<file path="src/rtl/spi_slave_sync_if.sv">
// Pin and host-side handshake bundle for spi_slave_sync; the slave modport faces the device.
interface spi_slave_sync_if #(parameter int DATA_W = 8);
    logic              sclk;
    logic              cs;
    logic              mosi;
    logic              miso;
    logic              miso_oe;
    logic [DATA_W-1:0] tx_data;
    logic              tx_load;
    logic              tx_ready;
    logic [DATA_W-1:0] rx_data;
    logic              rx_valid;
    logic              frame_err;
    logic              irq_req;
    logic              irq_out;

    modport slave (
        input  sclk, cs, mosi, tx_data, tx_load, irq_req,
        output miso, miso_oe, tx_ready, rx_data, rx_valid, frame_err, irq_out
    );

    modport master (
        output sclk, cs, mosi, tx_data, tx_load, irq_req,
        input  miso, miso_oe, tx_ready, rx_data, rx_valid, frame_err, irq_out
    );
endinterface

</file>
<file path="src/rtl/spi_slave_sync.sv">
// Oversampling SPI slave in the pclk domain: command-selected TX/RX word frames
// plus a queued interrupt frame that reports SLAVE_ADDR.
module spi_slave_sync #(
    parameter int          DATA_W     = 8,
    parameter bit          CPOL       = 1'b0,
    parameter bit          CPHA       = 1'b0,
    parameter bit          LSB_FIRST  = 1'b1,
    parameter logic [31:0] TX_RESET   = 32'hab,
    parameter logic [7:0]  SLAVE_ADDR = 8'h51
) (
    input  logic            pclk_i,
    input  logic            presetn_i,
    spi_slave_sync_if.slave bus
);
    // Counter must also reach 8 for the address frame when DATA_W is small.
    localparam int               MAX_BITS  = (DATA_W > 8) ? DATA_W : 8;
    localparam int               CNT_W     = $clog2(MAX_BITS + 1);
    localparam logic [CNT_W-1:0] WORD_BITS = CNT_W'(DATA_W);
    localparam logic [CNT_W-1:0] ADDR_BITS = CNT_W'(8);
    localparam logic             ADDR_FIRST_BIT = LSB_FIRST ? SLAVE_ADDR[0] : SLAVE_ADDR[7];
    localparam logic [7:0]       ADDR_AFTER_FIRST = LSB_FIRST ? (SLAVE_ADDR >> 1) : (SLAVE_ADDR << 1);

    typedef enum logic [2:0] {IDLE, CMD, TX, RX, ADDR} state_t;

    state_t            state_q;
    logic [2:0]        sclkSync_q;
    logic [2:0]        csSync_q;
    logic [1:0]        mosiSync_q;
    logic              leadEdge_q, trailEdge_q, csRise_q, csFall_q;
    logic [CNT_W-1:0]  bitCnt_q;
    logic [DATA_W-1:0] shift_q, txWord_q, rxData_q;
    logic [7:0]        addrShift_q;
    logic              miso_q, rxValid_q, frameErr_q, irqReq_q, irqPend_q;

    logic              sampleEdge, shiftEdge, mosiBit, txReady, irqSet;
    logic [DATA_W-1:0] rxShift_d, txShift_d;
    logic              txBit_d, addrBit_d;
    logic [7:0]        addrShift_d;

    assign sampleEdge  = CPHA ? trailEdge_q : leadEdge_q;
    assign shiftEdge   = CPHA ? leadEdge_q : trailEdge_q;
    assign mosiBit     = mosiSync_q[1];
    assign txReady     = (state_q == IDLE) && !csSync_q[2];
    assign irqSet      = bus.irq_req && !irqReq_q;
    assign rxShift_d   = LSB_FIRST ? {mosiBit, shift_q[DATA_W-1:1]} : {shift_q[DATA_W-2:0], mosiBit};
    assign txBit_d     = LSB_FIRST ? shift_q[0] : shift_q[DATA_W-1];
    assign txShift_d   = LSB_FIRST ? (shift_q >> 1) : (shift_q << 1);
    assign addrBit_d   = LSB_FIRST ? addrShift_q[0] : addrShift_q[7];
    assign addrShift_d = LSB_FIRST ? (addrShift_q >> 1) : (addrShift_q << 1);

    // Stage [1] is the synchronised level, stage [2] its previous value; edges are registered once more.
    always_ff @(posedge pclk_i or negedge presetn_i) begin
        if (!presetn_i) begin
            sclkSync_q  <= {3{CPOL}};
            csSync_q    <= '0;
            mosiSync_q  <= '0;
            leadEdge_q  <= 1'b0;
            trailEdge_q <= 1'b0;
            csRise_q    <= 1'b0;
            csFall_q    <= 1'b0;
        end else begin
            sclkSync_q  <= {sclkSync_q[1:0], bus.sclk};
            csSync_q    <= {csSync_q[1:0], bus.cs};
            mosiSync_q  <= {mosiSync_q[0], bus.mosi};
            leadEdge_q  <= (sclkSync_q[1] != CPOL) && (sclkSync_q[2] == CPOL);
            trailEdge_q <= (sclkSync_q[1] == CPOL) && (sclkSync_q[2] != CPOL);
            csRise_q    <= csSync_q[1] && !csSync_q[2];
            csFall_q    <= !csSync_q[1] && csSync_q[2];
        end
    end

    always_ff @(posedge pclk_i or negedge presetn_i) begin
        if (!presetn_i) begin
            state_q     <= IDLE;
            bitCnt_q    <= '0;
            shift_q     <= '0;
            txWord_q    <= TX_RESET[DATA_W-1:0];
            addrShift_q <= '0;
            miso_q      <= 1'b0;
            rxData_q    <= '0;
            rxValid_q   <= 1'b0;
            frameErr_q  <= 1'b0;
            irqReq_q    <= 1'b0;
            irqPend_q   <= 1'b0;
        end else begin
            rxValid_q  <= 1'b0;
            frameErr_q <= 1'b0;
            irqReq_q   <= bus.irq_req;
            if (irqSet)
                irqPend_q <= 1'b1;
            if (txReady && bus.tx_load)
                txWord_q <= bus.tx_data;

            if (state_q != IDLE && csFall_q) begin
                state_q    <= IDLE;
                bitCnt_q   <= '0;
                frameErr_q <= 1'b1;
            end else begin
                case (state_q)
                    IDLE: begin
                        if (csRise_q) begin
                            bitCnt_q <= '0;
                            if (irqPend_q) begin
                                state_q <= ADDR;
                                // With CPHA=0 the master samples on the first edge, so bit 0 goes out at cs rise.
                                if (CPHA) begin
                                    addrShift_q <= SLAVE_ADDR;
                                end else begin
                                    miso_q      <= ADDR_FIRST_BIT;
                                    addrShift_q <= ADDR_AFTER_FIRST;
                                    bitCnt_q    <= CNT_W'(1);
                                end
                            end else begin
                                state_q <= CMD;
                            end
                        end
                    end
                    CMD: begin
                        if (sampleEdge) begin
                            state_q <= mosiBit ? RX : TX;
                            shift_q <= txWord_q;
                        end
                    end
                    TX: begin
                        if (shiftEdge && bitCnt_q < WORD_BITS) begin
                            miso_q   <= txBit_d;
                            shift_q  <= txShift_d;
                            bitCnt_q <= bitCnt_q + 1'b1;
                        end else if (sampleEdge && bitCnt_q == WORD_BITS) begin
                            state_q  <= IDLE;
                            bitCnt_q <= '0;
                        end
                    end
                    RX: begin
                        if (sampleEdge) begin
                            shift_q <= rxShift_d;
                            if (bitCnt_q == WORD_BITS - 1'b1) begin
                                rxData_q  <= rxShift_d;
                                rxValid_q <= 1'b1;
                                state_q   <= IDLE;
                                bitCnt_q  <= '0;
                            end else begin
                                bitCnt_q <= bitCnt_q + 1'b1;
                            end
                        end
                    end
                    ADDR: begin
                        if (shiftEdge && bitCnt_q < ADDR_BITS) begin
                            miso_q      <= addrBit_d;
                            addrShift_q <= addrShift_d;
                            bitCnt_q    <= bitCnt_q + 1'b1;
                        end else if (sampleEdge && bitCnt_q == ADDR_BITS) begin
                            state_q   <= IDLE;
                            bitCnt_q  <= '0;
                            irqPend_q <= irqSet;
                        end
                    end
                    default: state_q <= IDLE;
                endcase
            end
        end
    end

    assign bus.miso      = miso_q;
    assign bus.miso_oe   = (state_q == TX) || (state_q == ADDR);
    assign bus.tx_ready  = txReady;
    assign bus.rx_data   = rxData_q;
    assign bus.rx_valid  = rxValid_q;
    assign bus.frame_err = frameErr_q;
    assign bus.irq_out   = irqPend_q;
endmodule

</file>
<file path="src/flat_wrapper.sv">
// flat-port wrapper written by rule: the top's interface ports become plain ports
module spi_slave_sync_flat 
#(
    parameter int          DATA_W     = 8,
    parameter bit          CPOL       = 1'b0,
    parameter bit          CPHA       = 1'b0,
    parameter bit          LSB_FIRST  = 1'b1,
    parameter logic [31:0] TX_RESET   = 32'hab,
    parameter logic [7:0]  SLAVE_ADDR = 8'h51
)
  (pclk_i, presetn_i, bus_sclk, bus_cs, bus_mosi, bus_tx_data, bus_tx_load, bus_irq_req, bus_miso, bus_miso_oe, bus_tx_ready, bus_rx_data, bus_rx_valid, bus_frame_err, bus_irq_out);
  spi_slave_sync_if #(.DATA_W(DATA_W)) bus_i ();
  input  logic pclk_i;
  input  logic presetn_i;
  input wire logic [$bits(bus_i.sclk)-1:0] bus_sclk;
  input wire logic [$bits(bus_i.cs)-1:0] bus_cs;
  input wire logic [$bits(bus_i.mosi)-1:0] bus_mosi;
  input wire logic [$bits(bus_i.tx_data)-1:0] bus_tx_data;
  input wire logic [$bits(bus_i.tx_load)-1:0] bus_tx_load;
  input wire logic [$bits(bus_i.irq_req)-1:0] bus_irq_req;
  output wire logic [$bits(bus_i.miso)-1:0] bus_miso;
  output wire logic [$bits(bus_i.miso_oe)-1:0] bus_miso_oe;
  output wire logic [$bits(bus_i.tx_ready)-1:0] bus_tx_ready;
  output wire logic [$bits(bus_i.rx_data)-1:0] bus_rx_data;
  output wire logic [$bits(bus_i.rx_valid)-1:0] bus_rx_valid;
  output wire logic [$bits(bus_i.frame_err)-1:0] bus_frame_err;
  output wire logic [$bits(bus_i.irq_out)-1:0] bus_irq_out;
  assign bus_i.sclk = bus_sclk;
  assign bus_i.cs = bus_cs;
  assign bus_i.mosi = bus_mosi;
  assign bus_i.tx_data = bus_tx_data;
  assign bus_i.tx_load = bus_tx_load;
  assign bus_i.irq_req = bus_irq_req;
  assign bus_miso = bus_i.miso;
  assign bus_miso_oe = bus_i.miso_oe;
  assign bus_tx_ready = bus_i.tx_ready;
  assign bus_rx_data = bus_i.rx_data;
  assign bus_rx_valid = bus_i.rx_valid;
  assign bus_frame_err = bus_i.frame_err;
  assign bus_irq_out = bus_i.irq_out;
  spi_slave_sync #(.DATA_W(DATA_W), .CPOL(CPOL), .CPHA(CPHA), .LSB_FIRST(LSB_FIRST), .TX_RESET(TX_RESET), .SLAVE_ADDR(SLAVE_ADDR)) u_core (.pclk_i(pclk_i), .presetn_i(presetn_i), .bus(bus_i));
endmodule
</file>
<file path="config.mk">
export PLATFORM = ihp-sg13g2
export DESIGN_NAME = spi_slave_sync_flat
export DESIGN_NICKNAME = d
export VERILOG_FILES = /design/src/rtl/spi_slave_sync_if.sv /design/src/rtl/spi_slave_sync.sv /design/src/flat_wrapper.sv
export SDC_FILE = /design/constraint.sdc
export NUM_CORES = 1
export LEC_CHECK = 0
export ABC_AREA = 1
export BUFFER_PORTS_ARGS = -buffer_cell sg13g2_buf_2
export CELL_PAD_IN_SITES_DETAIL_PLACEMENT = 0
export CELL_PAD_IN_SITES_GLOBAL_PLACEMENT = 1
export CORE_ASPECT_RATIO = 0.6
export CORE_MARGIN = 24
export CORE_UTILIZATION = 45
export DETAILED_ROUTE_END_ITERATION = 10
export GPL_ROUTABILITY_DRIVEN = 1
export PLACE_DENSITY = 0.81
export SYNTH_ARGS = -nofsm -noshare
export SYNTH_HDL_FRONTEND = slang
export SYNTH_SLANG_ARGS = --single-unit
</file>
<file path="constraint.sdc">
create_clock -name pclk_i -period 1.6 [get_ports pclk_i]
set_clock_uncertainty 0.15 [all_clocks]
set_input_delay 0.16 -clock pclk_i [delete_from_list [all_inputs] [get_ports pclk_i]]
set_output_delay 0.16 -clock pclk_i [all_outputs]
set_load 0.02 [all_outputs]
</file>
==> results of run 1 <==
==> logic make-up (layout without fill, tap and decap cells) <==
family | Yosys count | after routing
and+or+nand+nor | 146 | 146
DFF | 54 | 54
AOI/OAI and AO/OA | 35 | 35
muxes | 4 | 4
buffers and inverters | 33 | 100
==> per-stage QoR <==
| stage | hold slack (ns) | std cells |
|---|---|---|
| after CTS | 0.0511 | 339 |
| after detailed placement | 0.0372 | 314 |
| after floorplan | 0.0336 | 272 |
| final | 0.0485 | 339 |
| after global placement | 0.0339 | 314 |
| after global routing | 0.0612 | 339 |
==> worst paths after layout <==
path | slack [ns] | to
worst min register to register | 0.05 | u_core.mosiSync_q[1]
min in group asynchronous | 0.30 | u_core.sclkSync_q[2]
max in group asynchronous | 0.48 | u_core.bus.rx_data[3]
worst max-delay path | 0.16 | bus_miso_oe
worst max register to register | 0.19 | u_core.shift_q[2]
worst min-delay path | 0.05 | u_core.mosiSync_q[1]
==> registers in the layout, summed over array words and instances, names as in the netlist, 2 cells and up <==
name and flops:
u_core.bus.rx_data 8, u_core.shift_q 8, u_core.txWord_q 8, u_core.addrShift_q 6, u_core.bitCnt_q 4, u_core.csSync_q 3
u_core.sclkSync_q 3, u_core.state_q 3, u_core.mosiSync_q 2
==> cell usage in the layout (no fill, tap or decap), drive strengths merged <==
cell type and n:
a21oi 7, a22oi 1, and2 1, buf 55
dfrbpq 54, dlygate4sd3 14, inv 31, mux2 4
nand2 85, nand2b 2, nand3 11, nand3b 1
nand4 3, nor2 22, nor2b 14, nor3 7
o21ai 27
==> Yosys cell counts, types with 2 or more instances <==
cell / n / area share, %
sg13g2_nand2_2: 8 / 2.0
sg13g2_nand4_1: 3 / 0.73
sg13g2_nand2b_1: 2 / 0.41
sg13g2_nor2b_1: 13 / 2.6
sg13g2_mux2_1: 4 / 1.6
sg13g2_inv_1: 26 / 3.2
sg13g2_nor2_2: 2 / 0.49
sg13g2_dfrbpq_1: 54 / 59
sg13g2_nand3_1: 11 / 2.2
sg13g2_nor3_1: 6 / 1.2
sg13g2_inv_2: 2 / 0.33
sg13g2_nor2_1: 20 / 3.3
sg13g2_nand2_1: 77 / 13
sg13g2_a21oi_1: 7 / 1.4
sg13g2_buf_4: 2 / 0.65
sg13g2_o21ai_1: 27 / 5.5
==> layout make-up <==
| cell class | instances | area share [%] |
|---|---|---|
| sequential | 54 | 51.3 |
| multi-input combinational | 185 | 30.6 |
| clock buffer | 9 | 2.53 |
| timing repair buffer | 60 | 12.0 |
| clock inverter | 2 | 0.211 |
| inverter | 29 | 3.38 |
==> layer usage <==
metal	global-route usage [%]	routed length, µm
Metal5	0	0
Metal4	0	66
Metal3	9.47	3990
Metal2	9.75	3290
==> report_power, final <==
part           total (W)  switching (W)  internal (W)
registers        0.00221      0.0000990       0.00211
clock network   0.000487       0.000276      0.000211
logic           0.000603       0.000351      0.000252
total            0.00330       0.000725       0.00257
==> worst reg2reg max path, stage by stage (launching register included) <==
cell             delay [ns]
sg13g2_dfrbpq_1        0.23
sg13g2_nor2_2          0.17
sg13g2_nand2_2         0.14
sg13g2_nand2_2         0.08
sg13g2_o21ai_1         0.10
sg13g2_nor2b_2         0.15
sg13g2_buf_2           0.16
sg13g2_nand2_2         0.06
sg13g2_o21ai_1         0.04
==> repair_timing <==
| item | 4_1_cts | 5_1_grt |
|---|---|---|
| hold buffers | 14 | 0 |
| hold endpoints to repair | 14 | 0 |
| setup buffers | 0 | 0 |
==> impl_results.md, run 1 <==
- Final Worst Setup Slack: 0.164 ns
- Via-per-instance ratio: 5.52
- Worst reg2reg startpoint: u_core.state_q[1]
- DR vias: 1872
- Crit share post-route: 89.7%
- Clock Sinks: 54
- Synthesized net count: 287
- Primary FF master, synth: sg13g2_dfrbpq_1
- Endpoints failing setup: 0
- Final routed DRC violation total: 0
- Sort of element at the start of the critical path: flop
- TritonCTS clock tree: done
- Post-synthesis cell count: 272
- Transition time of the tightest slew-check pin: 0.243 ns
- Post-Place Worst Slack: 0.200 ns
- Max-fanout violation count: 0
- Total number of cells along the worst setup path: 6
- Antenna Nets Post-Route: 0
- Largest net degree at the start of global routing: 9
- Multiplexer share of the synthesized area: 1.63%
- Min-delay src: u_core.mosiSync_q[0]
- Largest voltage drop on the vdd net: 0.00734 V
- Number of levels in the clock H-tree: 3
- Endpoint class of the critical path: output port
- Number of gates resized after cts: 0
- Arrival time of data at the critical path endpoint: 1.13 ns
- GRT Util Overall: 4.81%
- Static leakage power: 278 nW
- Tightest Hold Check Type: reg -> reg
- DRC violation total after the first TritonRoute iteration: 71
- CP peak stage delay: 0.23 ns
- Number of cells on the worst hold path: 0
- Placeable Area: 0.00920 mm²
- Pwr Density: 639 mW/mm²
- Peak fanout along the critical path: 8
- Number of library cell types mapped by synthesis: 24
- Later-pin clock latency in the skew report: 0.24 ns
- CP startpoint: u_core.state_q[1]
- Die width: 177 µm
- Required time of the critical path: 1.29 ns
- Final HPWL from detailed placement: 5.65 mm
- Fraction of the yosys area taken by sequential cells: 59.2%
- Die outline height: 125 µm
- Simple logic cell fraction of the synthesized area: 26.6%
- List of cells traversed by the critical path: nor2_2 -> nand2_2 -> inv_2 -> nor2_1 -> inv_2 -> buf_2
- Crit-path most repeated cell: sg13g2_inv_2
- Antenna violations before repair: 0
- Clock tree root driver cell: sg13g2_buf_4
- # IOs: 29
- Antenna diode instance count: 0
- Detailed-route wire length per cell: 21.7 µm
- Total of buffers placed on input and output ports: 28
- Tapcell count: 0
- Pins Over Slew Limit: 0
- Power, Total: 0.00330 W
- Slew Limit Headroom: 90.3%
- Maximum buffer depth of the clock tree: 2
- Critical Setup Path Class: reg -> out
- Register cell area after layout: 0.00265 mm²
- Global-route wire length before repair: 11.9 mm
- Yosys warns: 1
- Maximum clock frequency: 696 MHz
- Fraction of final layout cells sized beyond drive strength 1: 15.9%
- Result of the run: complete, no violations
- Avg Synthesized Cell Area: 16.4 µm²
- DR pass1 iterations: 4
- Library cell contributing the largest single delay on the critical path: sg13g2_dfrbpq_1
- Cell depth of the worst flop-to-flop path: 8
- Parity-gate share of the synthesized area counting xor and xnor cells: 0%
- Via count of the first global-routing pass: 2032
- RSZ-0062 raised after global routing: false
- Number of hold-slack violations in the final timing report: 0
- Share of the synthesized area in compound gates (AO/OA/AOI/OAI): 7.15%
- P&R area growth vs syn: 15.5%
- Post-Layout Inst Area: 0.00516 mm²
- Fin util: 56.0%
- Layout net count: 354
- Cell Area, Placed: 0.00479 mm²
- Minimum clock period after layout: 1.44 ns
- Total gr overflow: 0
- Area of the die: 0.0221 mm²
- Multi-input combinational cell area: 0.00158 mm²
- Top cell family by delay on the critical path: simple AND/OR/NAND/NOR gates
- Routed wire length: 7.34 mm
- Core Rows: 19
- Post-route setup TNS: 0 ns
- Total CTS buffers: 9
- Starting density of the core: 48.5%
- FF+latch count, synth: 54
- Netlist area before placement: 0.00447 mm²
- Largest family of logic cells by synthesized area: simple AND/OR/NAND/NOR gates
- GP Congestion: 0.480
- Buffers and inverters on the worst path: 3
- Number of filler cells placed in the layout: 514
- Max Cap Viol: 0
- CTS clk-pin slew, worst paths: 0.05 ns
(Power assumes the default switching activity.)
==> inputs of run 2 (changes only) <==
--- a/config.mk
+++ b/config.mk
@@ -11,10 +11,10 @@
 export CELL_PAD_IN_SITES_GLOBAL_PLACEMENT = 1
 export CORE_ASPECT_RATIO = 0.6
 export CORE_MARGIN = 24
-export CORE_UTILIZATION = 45
+export CORE_UTILIZATION = 46
 export DETAILED_ROUTE_END_ITERATION = 10
 export GPL_ROUTABILITY_DRIVEN = 1
-export PLACE_DENSITY = 0.81
+export PLACE_DENSITY = 0.83
 export SYNTH_ARGS = -nofsm -noshare
 export SYNTH_HDL_FRONTEND = slang
 export SYNTH_SLANG_ARGS = --single-unit
==> impl_results.md, run 2 (synthesized netlist as in run 1, its figures left out) <==
- Peak fanout along the critical path: 8 (unchanged)
- Tightest Hold Check Type: in -> reg (was reg -> reg)
- Largest voltage drop on the vdd net: 0.00770 V (was 0.00734 V)
- Most used cells in the layout excluding fill and tap cells: sg13g2_nand2_1 (77), sg13g2_dfrbpq_1 (54), sg13g2_buf_2 (29) (was sg13g2_nand2_1 (77), sg13g2_dfrbpq_1 (54), sg13g2_buf_2 (30))
- TritonCTS clock tree: done (unchanged)
- Slew Limit Headroom: 90.7% (was 90.3%)
- Core Rows: 19 (unchanged)
- CTS clk-pin slew, worst paths: 0.05 ns (about the same)
- Fraction of final layout cells sized beyond drive strength 1: 15.7% (was 15.9%)
- Number of hold-slack violations in the final timing report: 0 (unchanged)
- Number of buffers inserted to repair setup after CTS: 0 (unchanged)
- Critical Setup Path Class: reg -> out (unchanged)
- Static leakage power: 275 nW (was 278 nW)
- Pwr Density: 641 mW/mm² (was 639 mW/mm²)
- Required time of the critical path: 1.29 ns (about the same)
- Transition time of the tightest slew-check pin: 0.232 ns (was 0.243 ns)
- Minimum clock period after layout: 1.45 ns (was 1.44 ns)
- Sort of element at the start of the critical path: flop (unchanged)
- Detailed-route wire length per cell: 21.8 µm (was 21.7 µm)
- DRC violation total after the first TritonRoute iteration: 64 (was 71)
- Fin util: 56.5% (was 56.0%)
- Number of filler cells placed in the layout: 495 (was 514)
- Area of the die: 0.0218 mm² (was 0.0221 mm²)
- Total gr overflow: 0 (unchanged)
- Total CTS buffers: 9 (unchanged)
- Later-pin clock latency in the skew report: 0.24 ns (about the same)
- Min-delay src: bus_tx_load (was u_core.mosiSync_q[0])
- Tapcell count: 0 (unchanged)
- CP startpoint: u_core.state_q[1] (unchanged)
- P&R area growth vs syn: 15.1% (was 15.5%)
- Routed wire length: 7.38 mm (was 7.34 mm)
- Endpoint class of the critical path: output port (unchanged)
- Pins Over Slew Limit: 0 (unchanged)
- Die outline height: 124 µm (was 125 µm)
- Multi-input combinational cell area: 0.00158 mm² (unchanged)
- Number of levels in the clock H-tree: 3 (unchanged)
- Global-route wire length before repair: 11.7 mm (was 11.9 mm)
- RSZ-0062 raised after global routing: false (unchanged)
- GP Congestion: 0.484 (was 0.480)
- Worst reg2reg startpoint: u_core.state_q[1] (unchanged)
- Result of the run: complete, no violations (unchanged)
- Antenna Nets Post-Route: 0 (unchanged)
- Via-per-instance ratio: 5.46 (was 5.52)
- Clock Sinks: 54 (unchanged)
- Maximum buffer depth of the clock tree: 2 (unchanged)
- Max Cap Viol: 0 (unchanged)
- Die width: 175 µm (was 177 µm)
- Placeable Area: 0.00910 mm² (was 0.00920 mm²)
- Max-fanout violation count: 0 (unchanged)
- DR pass1 iterations: 4 (unchanged)
- Largest net degree at the start of global routing: 9 (unchanged)
- Via count of the first global-routing pass: 1982 (was 2032)
- Endpoints failing setup: 0 (unchanged)
- Arrival time of data at the critical path endpoint: 1.14 ns (was 1.13 ns)
- Clock tree root driver cell: sg13g2_buf_4 (unchanged)
- # IOs: 29 (unchanged)
- Register cell area after layout: 0.00265 mm² (unchanged)
- Commonest non-fill, non-tap cell in the layout: sg13g2_nand2_1 (unchanged)
- Antenna diode instance count: 0 (unchanged)
- GRT Util Overall: 4.78% (was 4.81%)
- Total of buffers placed on input and output ports: 28 (unchanged)
- Final routed DRC violation total: 0 (unchanged)
- Maximum clock frequency: 692 MHz (was 696 MHz)
- Final HPWL from detailed placement: 5.69 mm (was 5.65 mm)
- Crit share post-route: 90.3% (was 89.7%)
- Antenna violations before repair: 0 (unchanged)
- Post-route setup TNS: 0 ns (unchanged)
- Starting density of the core: 49.1% (was 48.5%)
- DR vias: 1844 (was 1872)
- Layout net count: 353 (was 354)
-- run 2: path summary, 6_finish.rpt --
kind	end	slack, ns	depth (start not counted)
hold / removal	u_core.txWord_q[7]	0.01	3
max in group asynchronous	u_core.addrShift_q[4]	0.49	4
setup reg to reg	u_core.shift_q[3]	0.16	8
min in group asynchronous	u_core.mosiSync_q[1]	0.36	2
hold reg to reg	u_core.sclkSync_q[1]	0.05	0
setup / recovery	bus_miso_oe	0.15	6
-- run 2: metal layers --
layer / global-route usage [%] / vias up / wire length, µm
Metal1: - / 1036 / -
Metal2: 9.80 / 800 / 3330
Metal3: 9.33 / 8 / 4040
Metal4: 0 / 0 / 18
Metal5: 0 / - / 0
-- run 2: layout make-up --
cell class / count / share of cell area [%]
Sequential cell: 54 / 51.5
Timing Repair Buffer: 59 / 11.7
Inverter: 29 / 3.39
Clock buffer: 9 / 2.54
Clock inverter: 2 / 0.212
Multi-Input combinational cell: 185 / 30.7
-- run 2: where the power goes --
| part | total, W | internal (W) | switching [W] |
|---|---|---|---|
| clock | 0.000488 | 0.000211 | 0.000277 |
| combinational | 0.000603 | 0.000251 | 0.000352 |
| sequential | 0.00220 | 0.00211 | 0.0000955 |
| total | 0.00330 | 0.00257 | 0.000724 |
-- run 2: worst max-delay path: stages (launching register included) --
cell and delay (ns):
sg13g2_dfrbpq_1 0.23, sg13g2_nor2_2 0.19, sg13g2_nand2_2 0.16, sg13g2_inv_2 0.08, sg13g2_nor2_1 0.06, sg13g2_inv_2 0.06
sg13g2_buf_2 0.11
-- run 2: what timing repair did --
item,in CTS,in global routing
hold buffers,12,1
resized for setup,0,0
endpoints found under the setup margin,0,0
hold endpoints to repair,13,1
-- run 2: through the flow --
| step | instances | cell area, µm² | power [W] | setup WS [ns] | hold WS (ns) |
|---|---|---|---|---|---|
| after global placement | 314 | 4780 | 0.00282 | 0.236 | 0.0362 |
| after detailed placement | 314 | 4780 | 0.00282 | 0.196 | 0.0360 |
| after floorplan | 272 | 4470 | 0.00262 | 0.360 | 0.0336 |
| final | 338 | 5140 | 0.00330 | 0.155 | 0.0109 |
| after CTS | 337 | 5120 | 0.00331 | 0.151 | 0.00246 |
| after global routing | 338 | 5140 | 0.00346 | 0.0254 | 0.00256 |
